--- src/rtl/fifo_ser_pkg.sv ---
// Shared types and constants for the FIFO frame serializer.
package fifo_ser_pkg;

    // Serializer FSM states.
    typedef enum logic [1:0] {
        IDLE  = 2'd0,
        REQ   = 2'd1,
        LATCH = 2'd2,
        SHIFT = 2'd3
    } ser_state_e;

    localparam int DEFAULT_CLKS_PER_BIT = 16;
    localparam int FRAME_W              = 11;

endpackage

--- src/rtl/baud_tick_gen.sv ---
// Bit-period timer: raises tick on the last cycle of every CLKS_PER_BIT-cycle
// period while enabled; a synchronous clear restarts the period.
module baud_tick_gen
    import fifo_ser_pkg::*;
#(
    parameter int CLKS_PER_BIT = DEFAULT_CLKS_PER_BIT
) (
    input  logic rd_clk,
    input  logic rst,
    input  logic clr,
    input  logic en,
    output logic tick
);

    localparam int                 CNT_W    = (CLKS_PER_BIT > 1) ? $clog2(CLKS_PER_BIT) : 1;
    localparam logic [CNT_W-1:0]   LAST_CNT = CNT_W'(CLKS_PER_BIT - 1);

    logic [CNT_W-1:0] cnt_q;
    logic [CNT_W-1:0] cnt_d;

    assign tick = en && (cnt_q == LAST_CNT);

    // Next count: clear wins, otherwise wrap at the end of each bit period.
    always_comb begin
        cnt_d = cnt_q;
        if (clr) begin
            cnt_d = '0;
        end else if (en) begin
            cnt_d = (cnt_q == LAST_CNT) ? '0 : cnt_q + 1'b1;
        end
    end

    // Counter register.
    always_ff @(posedge rd_clk or posedge rst) begin
        if (rst) begin
            cnt_q <= '0;
        end else begin
            cnt_q <= cnt_d;
        end
    end

endmodule

--- src/rtl/fifo_frame_serializer.sv ---
// Pops words from the read side of a FIFO and shifts each one out LSB-first
// on tx, holding every bit for CLKS_PER_BIT rd_clk cycles.
module fifo_frame_serializer
    import fifo_ser_pkg::*;
#(
    parameter int   DATA_W       = FRAME_W,
    parameter int   CLKS_PER_BIT = DEFAULT_CLKS_PER_BIT,
    parameter logic IDLE_LEVEL   = 1'b1,
    parameter int   CNT_W        = 16
) (
    input  logic              rd_clk,
    input  logic              rst,
    input  logic              tx_en,
    input  logic              fifo_empty,
    input  logic [DATA_W-1:0] fifo_data,
    output logic              fifo_rd,
    output logic              tx,
    output logic              busy,
    output logic              frame_done,
    output logic [CNT_W-1:0]  frames_sent
);

    localparam int               IDX_W    = (DATA_W > 1) ? $clog2(DATA_W) : 1;
    localparam logic [IDX_W-1:0] LAST_IDX = IDX_W'(DATA_W - 1);

    ser_state_e        state_q, state_d;
    logic              fifo_rd_q, fifo_rd_d;
    logic              tx_q, tx_d;
    logic              frame_done_q, frame_done_d;
    logic [CNT_W-1:0]  frames_q, frames_d;
    logic [IDX_W-1:0]  bit_idx_q, bit_idx_d;
    logic [DATA_W-1:0] shreg_q, shreg_d;
    logic              baud_clr;
    logic              baud_en;
    logic              baud_tick;

    baud_tick_gen #(
        .CLKS_PER_BIT (CLKS_PER_BIT)
    ) u_baud (
        .rd_clk (rd_clk),
        .rst    (rst),
        .clr    (baud_clr),
        .en     (baud_en),
        .tick   (baud_tick)
    );

    // Next-state, pop strobe and serial-bit selection.
    always_comb begin
        state_d      = state_q;
        fifo_rd_d    = 1'b0;
        tx_d         = tx_q;
        frame_done_d = 1'b0;
        frames_d     = frames_q;
        bit_idx_d    = bit_idx_q;
        shreg_d      = shreg_q;
        baud_clr     = 1'b0;
        baud_en      = 1'b0;
        case (state_q)
            IDLE: begin
                tx_d = IDLE_LEVEL;
                if (tx_en && !fifo_empty) begin
                    state_d   = REQ;
                    fifo_rd_d = 1'b1;
                end
            end
            REQ: begin
                // The pop is in flight; data appears during LATCH.
                tx_d    = IDLE_LEVEL;
                state_d = LATCH;
            end
            LATCH: begin
                shreg_d   = fifo_data;
                tx_d      = fifo_data[0];
                bit_idx_d = '0;
                baud_clr  = 1'b1;
                state_d   = SHIFT;
            end
            SHIFT: begin
                baud_en = 1'b1;
                if (baud_tick) begin
                    if (bit_idx_q != LAST_IDX) begin
                        bit_idx_d = bit_idx_q + 1'b1;
                        shreg_d   = shreg_q >> 1;
                        tx_d      = shreg_q[1];
                    end else begin
                        // Last bit period ends: chain straight into the next pop if allowed.
                        tx_d         = IDLE_LEVEL;
                        frame_done_d = 1'b1;
                        frames_d     = frames_q + 1'b1;
                        bit_idx_d    = '0;
                        if (tx_en && !fifo_empty) begin
                            state_d   = REQ;
                            fifo_rd_d = 1'b1;
                        end else begin
                            state_d = IDLE;
                        end
                    end
                end
            end
            default: state_d = IDLE;
        endcase
    end

    // Control and output registers; reset abandons any frame in progress.
    always_ff @(posedge rd_clk or posedge rst) begin
        if (rst) begin
            state_q      <= IDLE;
            fifo_rd_q    <= 1'b0;
            tx_q         <= IDLE_LEVEL;
            frame_done_q <= 1'b0;
            frames_q     <= '0;
            bit_idx_q    <= '0;
        end else begin
            state_q      <= state_d;
            fifo_rd_q    <= fifo_rd_d;
            tx_q         <= tx_d;
            frame_done_q <= frame_done_d;
            frames_q     <= frames_d;
            bit_idx_q    <= bit_idx_d;
        end
    end

    // Shift register holds data only; it is always reloaded in LATCH before use.
    always_ff @(posedge rd_clk) begin
        shreg_q <= shreg_d;
    end

    assign fifo_rd     = fifo_rd_q;
    assign tx          = tx_q;
    assign frame_done  = frame_done_q;
    assign frames_sent = frames_q;
    assign busy        = (state_q != IDLE);

endmodule

--- config.mk ---
export PLATFORM = asap7
export DESIGN_NAME = fifo_frame_serializer
export DESIGN_NICKNAME = d
export VERILOG_FILES = /design/src/rtl/fifo_ser_pkg.sv /design/src/rtl/baud_tick_gen.sv /design/src/rtl/fifo_frame_serializer.sv
export SDC_FILE = /design/constraint.sdc
export NUM_CORES = 1
export LEC_CHECK = 0
export BUFFER_PORTS_ARGS = -buffer_cell BUFx2_ASAP7_75t_R
export CAP_MARGIN = 20
export CORE_MARGIN = 0.75
export CORE_UTILIZATION = 52
export CORNER = WC
export DETAILED_ROUTE_END_ITERATION = 12
export HOLD_SLACK_MARGIN = 5.0
export PLACE_DENSITY = 0.75
export REMOVE_ABC_BUFFERS = 1
export SLEW_MARGIN = 30
export SYNTH_ARGS = -nofsm -noshare
export SYNTH_HDL_FRONTEND = slang
export SYNTH_SLANG_ARGS = --single-unit
--- constraint.sdc ---
# times in ps, capacitances in fF
create_clock -name rd_clk -period 840 [get_ports rd_clk]
set_input_delay 168 -clock rd_clk [delete_from_list [all_inputs] [get_ports rd_clk]]
set_output_delay 168 -clock rd_clk [all_outputs]
set_load 5 [all_outputs]
* After elaboration in Yosys (flattened, before gate mapping)
Cells that the tools add are included.
** Operators by class
- Add/sub/neg operators :: 3
- Bitwise logic cells :: 1
- Equal/unequal tests :: 9
- Reductions and logical operators :: 12
- Muxes and demuxes :: 26
** Operator list (count)
- $mux 11 :: 2
- $pmux 11 s2 :: 1
- $mux 4 :: 5
- $add 16x1->16 const B :: 1
- $mux 1 :: 11
- $reduce_and 3->1 :: 3
- $add 4x1->4 const B :: 2
- $ne 2x2->1 const B :: 4
- $pmux 2 s4 :: 1
- $pmux 4 s2 :: 1
- $mux 2 :: 3
- $reduce_bool 2->1 :: 3
- $eq 2x2->1 const B :: 2
- $eq 4x4->1 const B :: 1
- $ne 4x4->1 const B :: 1
- $pmux 1 s3 :: 1
- $eq 2x1->1 const B :: 1
- $logic_and 1x1->1 :: 2
- $logic_not 2->1 :: 1
- $pmux 1 s2 :: 1
- $reduce_and 2->1 :: 1
- $reduce_or 2->1 :: 1
- $logic_not 1->1 :: 1
- $not 1->1 :: 1
** Word-level totals
- Register bits after elaboration :: 40
- Output and inout bits :: 20
- Word-level logic and storage cells :: 59
- Input port bits :: 15

* Depth between registers and ports, before layout
Gate-level depths: netlist of run 1.
- Word-level depth :: 6
- Depth in mapped cells :: 8
- Depth with buffers taken out :: 4

* Modules after synthesis
From an unflattened synthesis of run 1, not the netlist that was laid out.
** Second synthesis, totals
- Cell total of the unflattened synthesis :: 212
- Area total of the unflattened synthesis :: 30.064 um^2
** By module, submodules not included
- fifo_frame_serializer :: times used 1, cells each 191, sequential area each 12.393 um^2, area each 27.031 um^2
- baud_tick_gen :: times used 1, cells each 21, sequential area each 1.516 um^2, area each 3.033 um^2

* Worst setup path before layout of run 1
OpenSTA, ideal clock, no wires.
- Kind :: register to register
- From :: register state_q[1]
- To :: register shreg_q[10]
- Setup slack :: 392.1 ps
- Arrival time :: 420.6 ps
- Stages on the path, launching flop included :: 9
- Required time :: 812.7 ps
- Period minus slack after synthesis :: 447.9 ps
- Path buffers :: 4
- Library setup time :: 27.3 ps
- Cells stage by stage :: DFFASRHQNx1 > BUFx6f > OR2x6 > BUFx12f > OR5x1 > BUFx6f > NAND2x2 > AO32x1 > BUFx3
** On the way
- Longest elaborated chain between the ends :: 5
- Elaborated cells on any way between the ends :: 9
- Classes of those cells :: eq/ne: 4; mux: 2; reduce/logical: 3
** Ends and longest elaborated chain
- start, declared :: RTL line fifo_frame_serializer.sv:26 : ser_state_e state_q, state_d;
- start signal, assigned :: RTL line fifo_frame_serializer.sv:114 : state_q <= state_d;
- $eq 2x2->1 :: RTL line fifo_frame_serializer.sv:58 : case (state_q)
- $mux 1 :: RTL line fifo_frame_serializer.sv:58
- $logic_and 1x1->1 :: RTL line baud_tick_gen.sv:21 : assign tick = en && (cnt_q == LAST_CNT);
- $ne 2x2->1 (no line)
- $reduce_and 3->1 (no line)
- end signal, assigned :: RTL line fifo_frame_serializer.sv:125 : shreg_q <= shreg_d;
- end, declared :: RTL line fifo_frame_serializer.sv:32 : logic [DATA_W-1:0] shreg_q, shreg_d;
Parallel ways exist; a longest one is shown, timed or not.
A chain may end at the register's enable or synchronous reset.

* Worst setup path after layout of run 1
- From :: register state_q[1]
- To :: output port busy
** On the way
- Longest elaborated chain between the ends :: 1
** Ends and longest elaborated chain
- $reduce_bool 2->1 :: RTL line fifo_frame_serializer.sv:132 : assign busy = (state_q != IDLE);
- end, declared :: RTL line fifo_frame_serializer.sv:18 : output logic busy,
Every way passes these cells.

==> results of run 1 <==
cells in the mapped netlist, drive strengths merged:
| cell | count |
|---|---|
| AND2 | 8 |
| AND3 | 1 |
| AND4 | 10 |
| AND5 | 1 |
| AO21 | 9 |
| AO22 | 2 |
| AO31 | 1 |
| AO32 | 1 |
| AOI21 | 11 |
| AOI22 | 1 |
| BUF | 14 |
| DFFASRHQN | 29 |
| DFFHQN | 10 |
| INV | 33 |
| NAND2 | 10 |
| NOR2 | 6 |
| NOR3 | 5 |
| OA21 | 7 |
| OA211 | 1 |
| OAI21 | 3 |
| OAI22 | 1 |
| OR2 | 4 |
| OR3 | 20 |
| OR4 | 11 |
| OR5 | 7 |
| TIEHI | 1 |
| XNOR2 | 10 |
logic make-up after synthesis:
logic type,synth area share [%]
AO/OA/AOI/OAI,13.43
buffers and inverters,9.378
other,0.1414
AND/OR/NAND/NOR,26.86
flip-flops,44.96
XOR/XNOR,5.231
worst register-to-register path, stage by stage (launching register included):
cell         delay [ps]
DFFASRHQNx1         177
OR4x1                93
OR3x1                96
OR5x1                87
XNOR2x2              46
path summary, 6_finish.rpt:
check / start / end / slack (ps) / depth (start not counted)
max: state_q[1] / busy / 284 / 3
min: shreg_q[5] / shreg_q[5] / 77 / 1
max reg2reg: state_q[1] / frames_sent[3] / 315 / 4
min reg2reg: shreg_q[5] / shreg_q[5] / 77 / 1
max in group asynchronous: rst / tx / 622 / 2
min in group asynchronous: rst / frames_sent[9] / 126 / 2
metal layers:
metal / vias to the layer above / share of wire (%) / track usage [%]
M7: - / 0 / 0
M6: 0 / 0 / 0
M5: 0 / 3.7 / 2.793
M4: 24 / 8.4 / 2.427
M3: 119 / 48 / 13.50
M2: 1085 / 40 / 18.11
M1: 819 / - / -
placed cells by master, fill, tap and decap left out, types with 10 or more instances in the layout:
| cell | count |
|---|---|
| BUFx2 | 40 |
| INVx1 | 32 |
| DFFASRHQNx1 | 29 |
| TIEHIx1 | 29 |
| OR3x1 | 20 |
| OR4x1 | 11 |
| AOI21x1 | 11 |
| AND4x1 | 10 |
| DFFHQNx1 | 10 |
sequential cells by signal, summed over array words and instances, names as in the netlist:
register,count
bit_idx_q,4
fifo_rd,1
u_baud.cnt_q,4
shreg_q,10
tx,1
frame_done,1
frames_sent,16
state_q,2
final cells by class:
type / instances / area, um^2 / area share, %
Clock buffer: 8 / 0.6707 / 1.889
Timing Repair Buffer: 34 / 2.479 / 6.982
Inverter: 33 / 1.458 / 4.107
Tap cell: 56 / 1.633 / 4.600
Tie cell: 29 / 1.268 / 3.573
Multi-Input combinational cell: 130 / 14.08 / 39.67
Sequential cell: 39 / 13.91 / 39.18
power by group:
part / total (mW) / leakage [nW] / internal (mW) / switching [mW]
Combinational: 0.0568 / 267 / 0.0266 / 0.0299
Sequential: 0.0635 / 93.0 / 0.0506 / 0.0128
Clock: 0.0221 / 9.43 / 0.00901 / 0.0131
Total: 0.142 / 369 / 0.0862 / 0.0558
==> metrics.yaml, run 1 <==
fin_crit_sh_pct: 66.16
fin_skew_ps: 7.297
clockBufferDepth: 2
p_leak_nw: 369.4
synth-seq-cells: 39
synth_cell_types: 33
die_w_um: 9.213
cp.required_ps: 672
first_pass_iters: 3
worst_slack_ps: 284.3
vias: 2047
powerDensity_mw_per_mm2: 4012
gp_congestion: 0.5183
die_height_um: 9.213
synth_area_um2: 30.94
drt_iter0_markers: 71
synth_area_leaders: "DFFASRHQNx1 (36%), DFFHQNx1 (9.4%), OR3x1 (5.7%)"
grt_max_degree: 30
nets: 287
syn_to_final_growth_pct: 14.75
cts_resized: 0
clkSlewWorstSetupHoldPaths_ps: 52
port_buffers: 34
place_area_um2: 34.83
wl_m4_um: 41
wl_m3_um: 234
io_pins: 35
setup_viol: 0
placed_cells: 321
critPathKind: "flop to output pin"
grt_pass1_wl_um: 836
slowest_stage: "DFFASRHQNx1"
final_util_pct: 61.24
fin_cells: 329
avgRoutedWirePerCell_um: 1.483
postCtsSetupRepairBufs: 0
synthCells: 217
clock_latency_ps: 78
cts_made_buffers: 5
routed_wl_um: 488
critPathMaxFanout: 18
maxCapViolations: 0
grt_setup_unrepaired: "false"
grt_remaining_overflow: 0
cts_tree: "built"
n_fill_cell: 321
startpoint_type: "flop"
endpoint_kind: "output pin"
cpPeakStageDelay_ps: 177
vias_per_cell: 6.222
stdcell_area_um2: 35.50
grt.total_usage_pct: 7.487
cts_root_buffer: "BUFx2"
setup_tns_ps: 0
first_global_vias: 1900
relSlewSlack_pct: 37.96
synth_area_leader_cell: "DFFASRHQNx1"
avgSynthCellArea_um2: 0.1426
slew_viol_final: 0
crit_chain: "AND2x2, INVx1, BUFx2"
min_path_type: "flop to flop"
critPathTopFamily: "flip-flops"
core_um2: 57.97
power_mw: 0.1424
drc: 0
ant_nets: 0
finalCriticalPeriod_ps: 555.7
hold-worst-slack_ps: 77.34
dieArea_um2: 84.88
status: "finished, final reports clean"
dp_slack_ps: 322.8
cts.sinks: 39
synth_top_area_share_pct: 35.53
ir_worst_vdd_v: 0.001116
drt-m2-wl_um: 193
drive_gt1_share_pct: 27.11
dp_hpwl_um: 371
seq_area_frac_synth_pct: 44.96
ys_warn_count: 1
initial_utilization_pct: 53.37
path_buf_inv: 2
h-tree-depth: 2
tightest_slew_ps: 198.5
row_count: 28
hold_violations: 0
n_antenna_cell: 0
arrival_ps: 388
fmax_mhz: 1800
hold_buffers: 0
(Power assumes the default switching activity.)
==> run 2: changes to the inputs <==
- PLACE_DENSITY: 0.75 -> 0.78
- clock period: 840 -> 505 ps (I/O delays scaled with it)
==> run 2 against run 1 <==
Design area increased by 1.8%. Setup slack got worse by 260 ps. Count of clock-buffer cells in the layout unchanged. Largest cell class unchanged.
==> metrics.yaml, run 2 (synthesized netlist as in run 1, its figures left out) <==
cts_resized: 0  # unchanged
drc: 0  # unchanged
die_height_um: 9.213  # unchanged
drive_gt1_share_pct: 29.68  # +2.6 points
startpoint_type: "flop"
avgRoutedWirePerCell_um: 1.513  # +2.0%
placed_cells: 329  # +2.5%
fin_cells: 339  # +3.0%
setup_tns_ps: 0  # unchanged
setup_viol: 0  # unchanged
tightest_slew_ps: 192.4  # -6.162 ps
most-common-layout-cells: "BUFx2 (52), INVx1 (32), DFFASRHQNx1 (29), TIEHIx1 (29), OR3x1 (20)"
grt_remaining_overflow: 0  # unchanged
cpPeakStageDelay_ps: 119  # -57 ps
cts_root_buffer: "BUFx2"
fmax_mhz: 2088
critPathKind: "flop to output pin"
endpoint_kind: "output pin"
hold_buffers: 0  # unchanged
first_pass_iters: 2  # -1
h-tree-depth: 2  # unchanged
first_global_vias: 2058  # +8.3%
ant_nets: 0  # unchanged
row_count: 28  # unchanged
layout_commonest_cell: "BUFx2"
io_pins: 35  # unchanged
powerDensity_mw_per_mm2: 6647  # +66%
cp.required_ps: 404  # -268 ps
min_path_type: "input port to flop"
worst_path_most_repeated_cell: "BUFx2"
grt_max_degree: 30  # unchanged
dieArea_um2: 84.88  # unchanged
p_leak_nw: 383.5  # +3.8%
grt_pass1_wl_um: 869  # +3.9%
gp_congestion: 0.5482  # +5.8%
clockBufferDepth: 2  # unchanged
syn_to_final_growth_pct: 16.82
grt_setup_unrepaired: "false"
fin_crit_sh_pct: 94.85
n_antenna_cell: 0  # unchanged
cts.sinks: 39  # unchanged
critPathMaxFanout: 14  # -4
grt.total_usage_pct: 7.776  # +0.29 points
relSlewSlack_pct: 39.89  # +1.9 points
cts_made_buffers: 5  # unchanged
hold_violations: 0  # unchanged
routed_wl_um: 513  # +5.1%
clock_latency_ps: 79  # about the same
vias: 2100  # +2.6%
slew_viol_final: 0  # unchanged
dp_hpwl_um: 374.1  # +0.84%
hold-worst-slack_ps: 57.51  # -19.83 ps
port_buffers: 34  # unchanged
nets: 297  # +3.5%
initial_utilization_pct: 53.37  # unchanged
maxCapViolations: 0  # unchanged
arrival_ps: 378  # -10 ps
finalCriticalPeriod_ps: 479.0
cts_tree: "built"
status: "finished, final reports clean"
vias_per_cell: 6.195  # -0.44%
die_w_um: 9.213  # unchanged
slowest_stage: "DFFASRHQNx1"
clkSlewWorstSetupHoldPaths_ps: 56  # +4 ps
drt_iter0_markers: 58  # -18%
fin_skew_ps: 9.501  # +2.203 ps
largest_reg_flops: 16  # unchanged
ir_worst_vdd_v: 0.001722  # +54%
crit_chain: "BUFx2, AND2x2, INVx1, BUFx2"
core_um2: 57.97  # unchanged
[run 2: what timing repair did]
action / 4_1_cts / 5_1_grt
setup buffers: 0 / 2
endpoints found under the hold margin: 0 / 0
setup endpoints to repair: 0 / 1
[run 2: path summary, 6_finish.rpt]
kind / cells past startpoint / end / slack [ps] / from
worst min-delay path: 2 / shreg_q[10] / 58 / fifo_data[10]
max in group asynchronous: 2 / tx / 345 / rst
min in group asynchronous: 2 / frames_sent[9] / 59 / rst
worst max register to register: 5 / shreg_q[10] / 51 / state_q[1]
worst max-delay path: 4 / busy / 26 / state_q[1]
worst min register to register: 1 / shreg_q[2] / 77 / shreg_q[2]
[run 2: worst max-delay path, delay by kind of cell (launching register included)]
kind	cells	cell delay, ps
buffers and inverters	3	126
flip-flops	1	119
AND/OR/NAND/NOR	1	52
[run 2: final cells by class]
| class | instances | area, um^2 |
|---|---|---|
| Inverter | 33 | 1.458 |
| Multi-Input combinational cell | 130 | 14.08 |
| Timing Repair Buffer | 44 | 3.208 |
| Tie cell | 29 | 1.268 |
| Tap cell | 56 | 1.633 |
| Sequential cell | 39 | 13.91 |
| Fill cell | 309 | 21.83 |
| Clock buffer | 8 | 0.5832 |
[run 2: report_power, final]
group / switching, mW / internal (mW)
clock: 0.0221 / 0.0124
combinational: 0.0571 / 0.0484
sequential: 0.0156 / 0.0842
total: 0.0948 / 0.145
[run 2: layer usage]
| layer | track usage, % | vias to the layer above | wire length (um) |
|---|---|---|---|
| M1 | - | 838 | - |
| M3 | 15.19 | 105 | 254 |
| M2 | 17.30 | 1128 | 200 |
| M5 | 3.092 | 0 | 23 |
| M6 | 0 | 0 | 0 |
| M7 | 0 | - | 0 |
| M4 | 2.475 | 29 | 35 |
[run 2: per-stage QoR]
stage               area [um^2]  total power, mW  setup WS, ps  utilization (%)
floorplan                 30.71           0.1869         18.50                -
global placement          35.41           0.2055         66.53            61.09
detailed placement        35.41           0.2067         63.14            61.09
CTS                       36.00           0.2397         12.64            62.10
global route              36.14           0.2499         11.33            62.35
finish                    36.14           0.2402         26.02            62.35
==> run 3: changes to the inputs <==
- CAP_MARGIN: 20 -> 30
- CTS_BUF_LIST: not set -> BUFx8_ASAP7_75t_R
- GPL_TIMING_DRIVEN: not set -> 0
==> run 3 against run 2 <==
Count of clock-buffer cells in the layout is 3 lower. Sequential power is 4% higher. Clock skew is 5.9 ps lower. Sequential share of layout area is 0.46 points lower. Via count is 1.2% higher. Critical endpoint is now frames_sent[9]. Non-clock buffer count is 3 lower. Largest power group is now registers. Die area stayed put. Setup slack better by 10 ps. Register-to-register slack worse by 14 ps. Fmax is 2.2% higher.
==> metrics.yaml, run 3 (synthesized netlist as in run 1, its figures left out) <==
fin_skew_ps: 3.562  # -5.939 ps
layout_commonest_cell: "BUFx2"
critPathMaxFanout: 9  # -5
dp_hpwl_um: 368.2  # -1.6%
worst_slack_ps: 36.47  # +10.46 ps
drt_iter0_markers: 40  # -31%
relSlewSlack_pct: 43.85  # +4.0 points
startpoint_type: "flop"
initial_utilization_pct: 53.37  # unchanged
cp.required_ps: 543  # +139 ps
nets: 294  # -1.0%
place_area_um2: 35.18  # -0.66%
clock_latency_ps: 68  # -11 ps
arrival_ps: 506  # +128 ps
most-common-layout-cells: "BUFx2 (38), INVx1 (34), DFFASRHQNx1 (29), TIEHIx1 (29), OR3x1 (20)"
powerDensity_mw_per_mm2: 6911  # +4.0%
slew_viol_final: 0  # unchanged
clkSlewWorstSetupHoldPaths_ps: 23  # -33 ps
clockBufferDepth: 2  # unchanged
maxCapViolations: 0  # unchanged
cts_root_buffer: "BUFx8"
critPathKind: "flop to flop"
stdcell_area_um2: 36.58  # +1.2%
vias_per_cell: 6.327  # +2.1%
grt.total_usage_pct: 7.569  # -0.21 points
grt_max_degree: 16  # -47%
endpoint_kind: "flop"
use_m3_pct: 15.38  # +0.18 points
grt_pass1_wl_um: 832  # -4.3%
drc: 0  # unchanged
largest_reg_flops: 16  # unchanged
hold_violations: 0  # unchanged
m2_usage_pct: 15.62  # -1.7 points
top_usage_layer: "M2"
first_global_vias: 1995  # -3.1%
ant_nets: 0  # unchanged
grt_remaining_overflow: 0  # unchanged
port_buffers: 34  # unchanged
vias: 2126  # +1.2%
fmax_mhz: 2134  # +2.2%
grt_setup_unrepaired: "false"
routed_wl_um: 508  # -0.97%
avgRoutedWirePerCell_um: 1.512  # about the same
dieArea_um2: 84.88  # unchanged
cts_resized: 0  # unchanged
gp_congestion: 0.5299  # -3.3%
cts.sinks: 39  # unchanged
min_path_type: "input port to async pin"
die_height_um: 9.213  # unchanged
setup_viol: 0  # unchanged
syn_to_final_growth_pct: 18.24
dp_slack_ps: -31.81  # -94.95 ps
status: "finished, final reports clean"
finalCriticalPeriod_ps: 468.5  # -10.46 ps
h-tree-depth: 2  # unchanged
cts_made_buffers: 5  # unchanged
fin_crit_sh_pct: 92.78  # -2.1 points
drive_gt1_share_pct: 28.21  # -1.5 points
row_count: 28  # unchanged
m4_usage_pct: 2.523  # +0.048 points
tightest_slew_ps: 179.7  # -12.66 ps
io_pins: 35  # unchanged
p_leak_nw: 396.7  # +3.5%
die_w_um: 9.213  # unchanged
ir_worst_vdd_v: 0.001925  # +12%
first_pass_iters: 4  # +2
core_um2: 57.97  # unchanged
cts_tree: "built"
n_antenna_cell: 0  # unchanged
run 3: changes by cell type in the layout (fill, tap and decap cells not counted), sizes merged:
cell,change
BUF,-6
INV,+3
run 3: cell type report:
class,instances,area [um^2]
Fill cell,313,21.39
Multi-Input combinational cell,130,14.08
Sequential cell,39,13.91
Timing Repair Buffer,41,3.208
Tap cell,56,1.633
Inverter,33,1.458
Tie cell,29,1.268
Clock buffer,5,0.8748
Clock inverter,3,0.1458
run 3: report_power, final:
part	internal (mW)	switching, mW	total (mW)
Clock	0.0273	0.0231	0.0504
Sequential	0.0849	0.0186	0.104
Combinational	0.0457	0.0528	0.0988
run 3: timing repair:
item | in CTS | in global routing
setup buffers | 5 | 0
endpoints found under the setup margin | 4 | 0
endpoints found under the hold margin | 0 | 0
hold buffers | 0 | 0
run 3: path summary, 6_finish.rpt:
| path | start | end | cells after the start | slack (ps) |
|---|---|---|---|---|
| min | rst | frames_sent[11] | 2 | 43 |
| max reg2reg | u_baud.cnt_q[2] | frames_sent[9] | 4 | 36 |
| min in group rd_clk | fifo_data[10] | shreg_q[10] | 2 | 73 |
| max | u_baud.cnt_q[2] | frames_sent[9] | 4 | 36 |
| min reg2reg | shreg_q[4] | shreg_q[4] | 1 | 77 |
| max in group asynchronous | rst | tx | 4 | 344 |
run 3: per-layer routing:
layer  routed length, um  part of all wire, %
M2                   184                   36
M3                   259                   51
M4                    41                  8.1
M5                    23                  4.5
M6                     0                    0
M7                     0                    0
run 3: critical path, cell delays in order, from the launching register on:
cell	delay, ps
DFFASRHQNx1	120
OR4x1	67
OR5x1	124
OR4x1	80
XNOR2x2	47
run 3: through the flow:
stage	util (%)	total power, mW	cells	hold WS, ps	TNS [ps]
finish	63.10	0.2528	336	43.01	0
detailed placement	60.69	0.2023	323	77.11	-61.20
global placement	60.06	0.1999	321	76.07	-45.44
CTS	63.10	0.2533	336	43.26	0
floorplan	-	0.1869	231	74.56	0
global route	63.10	0.2624	336	41.43	0
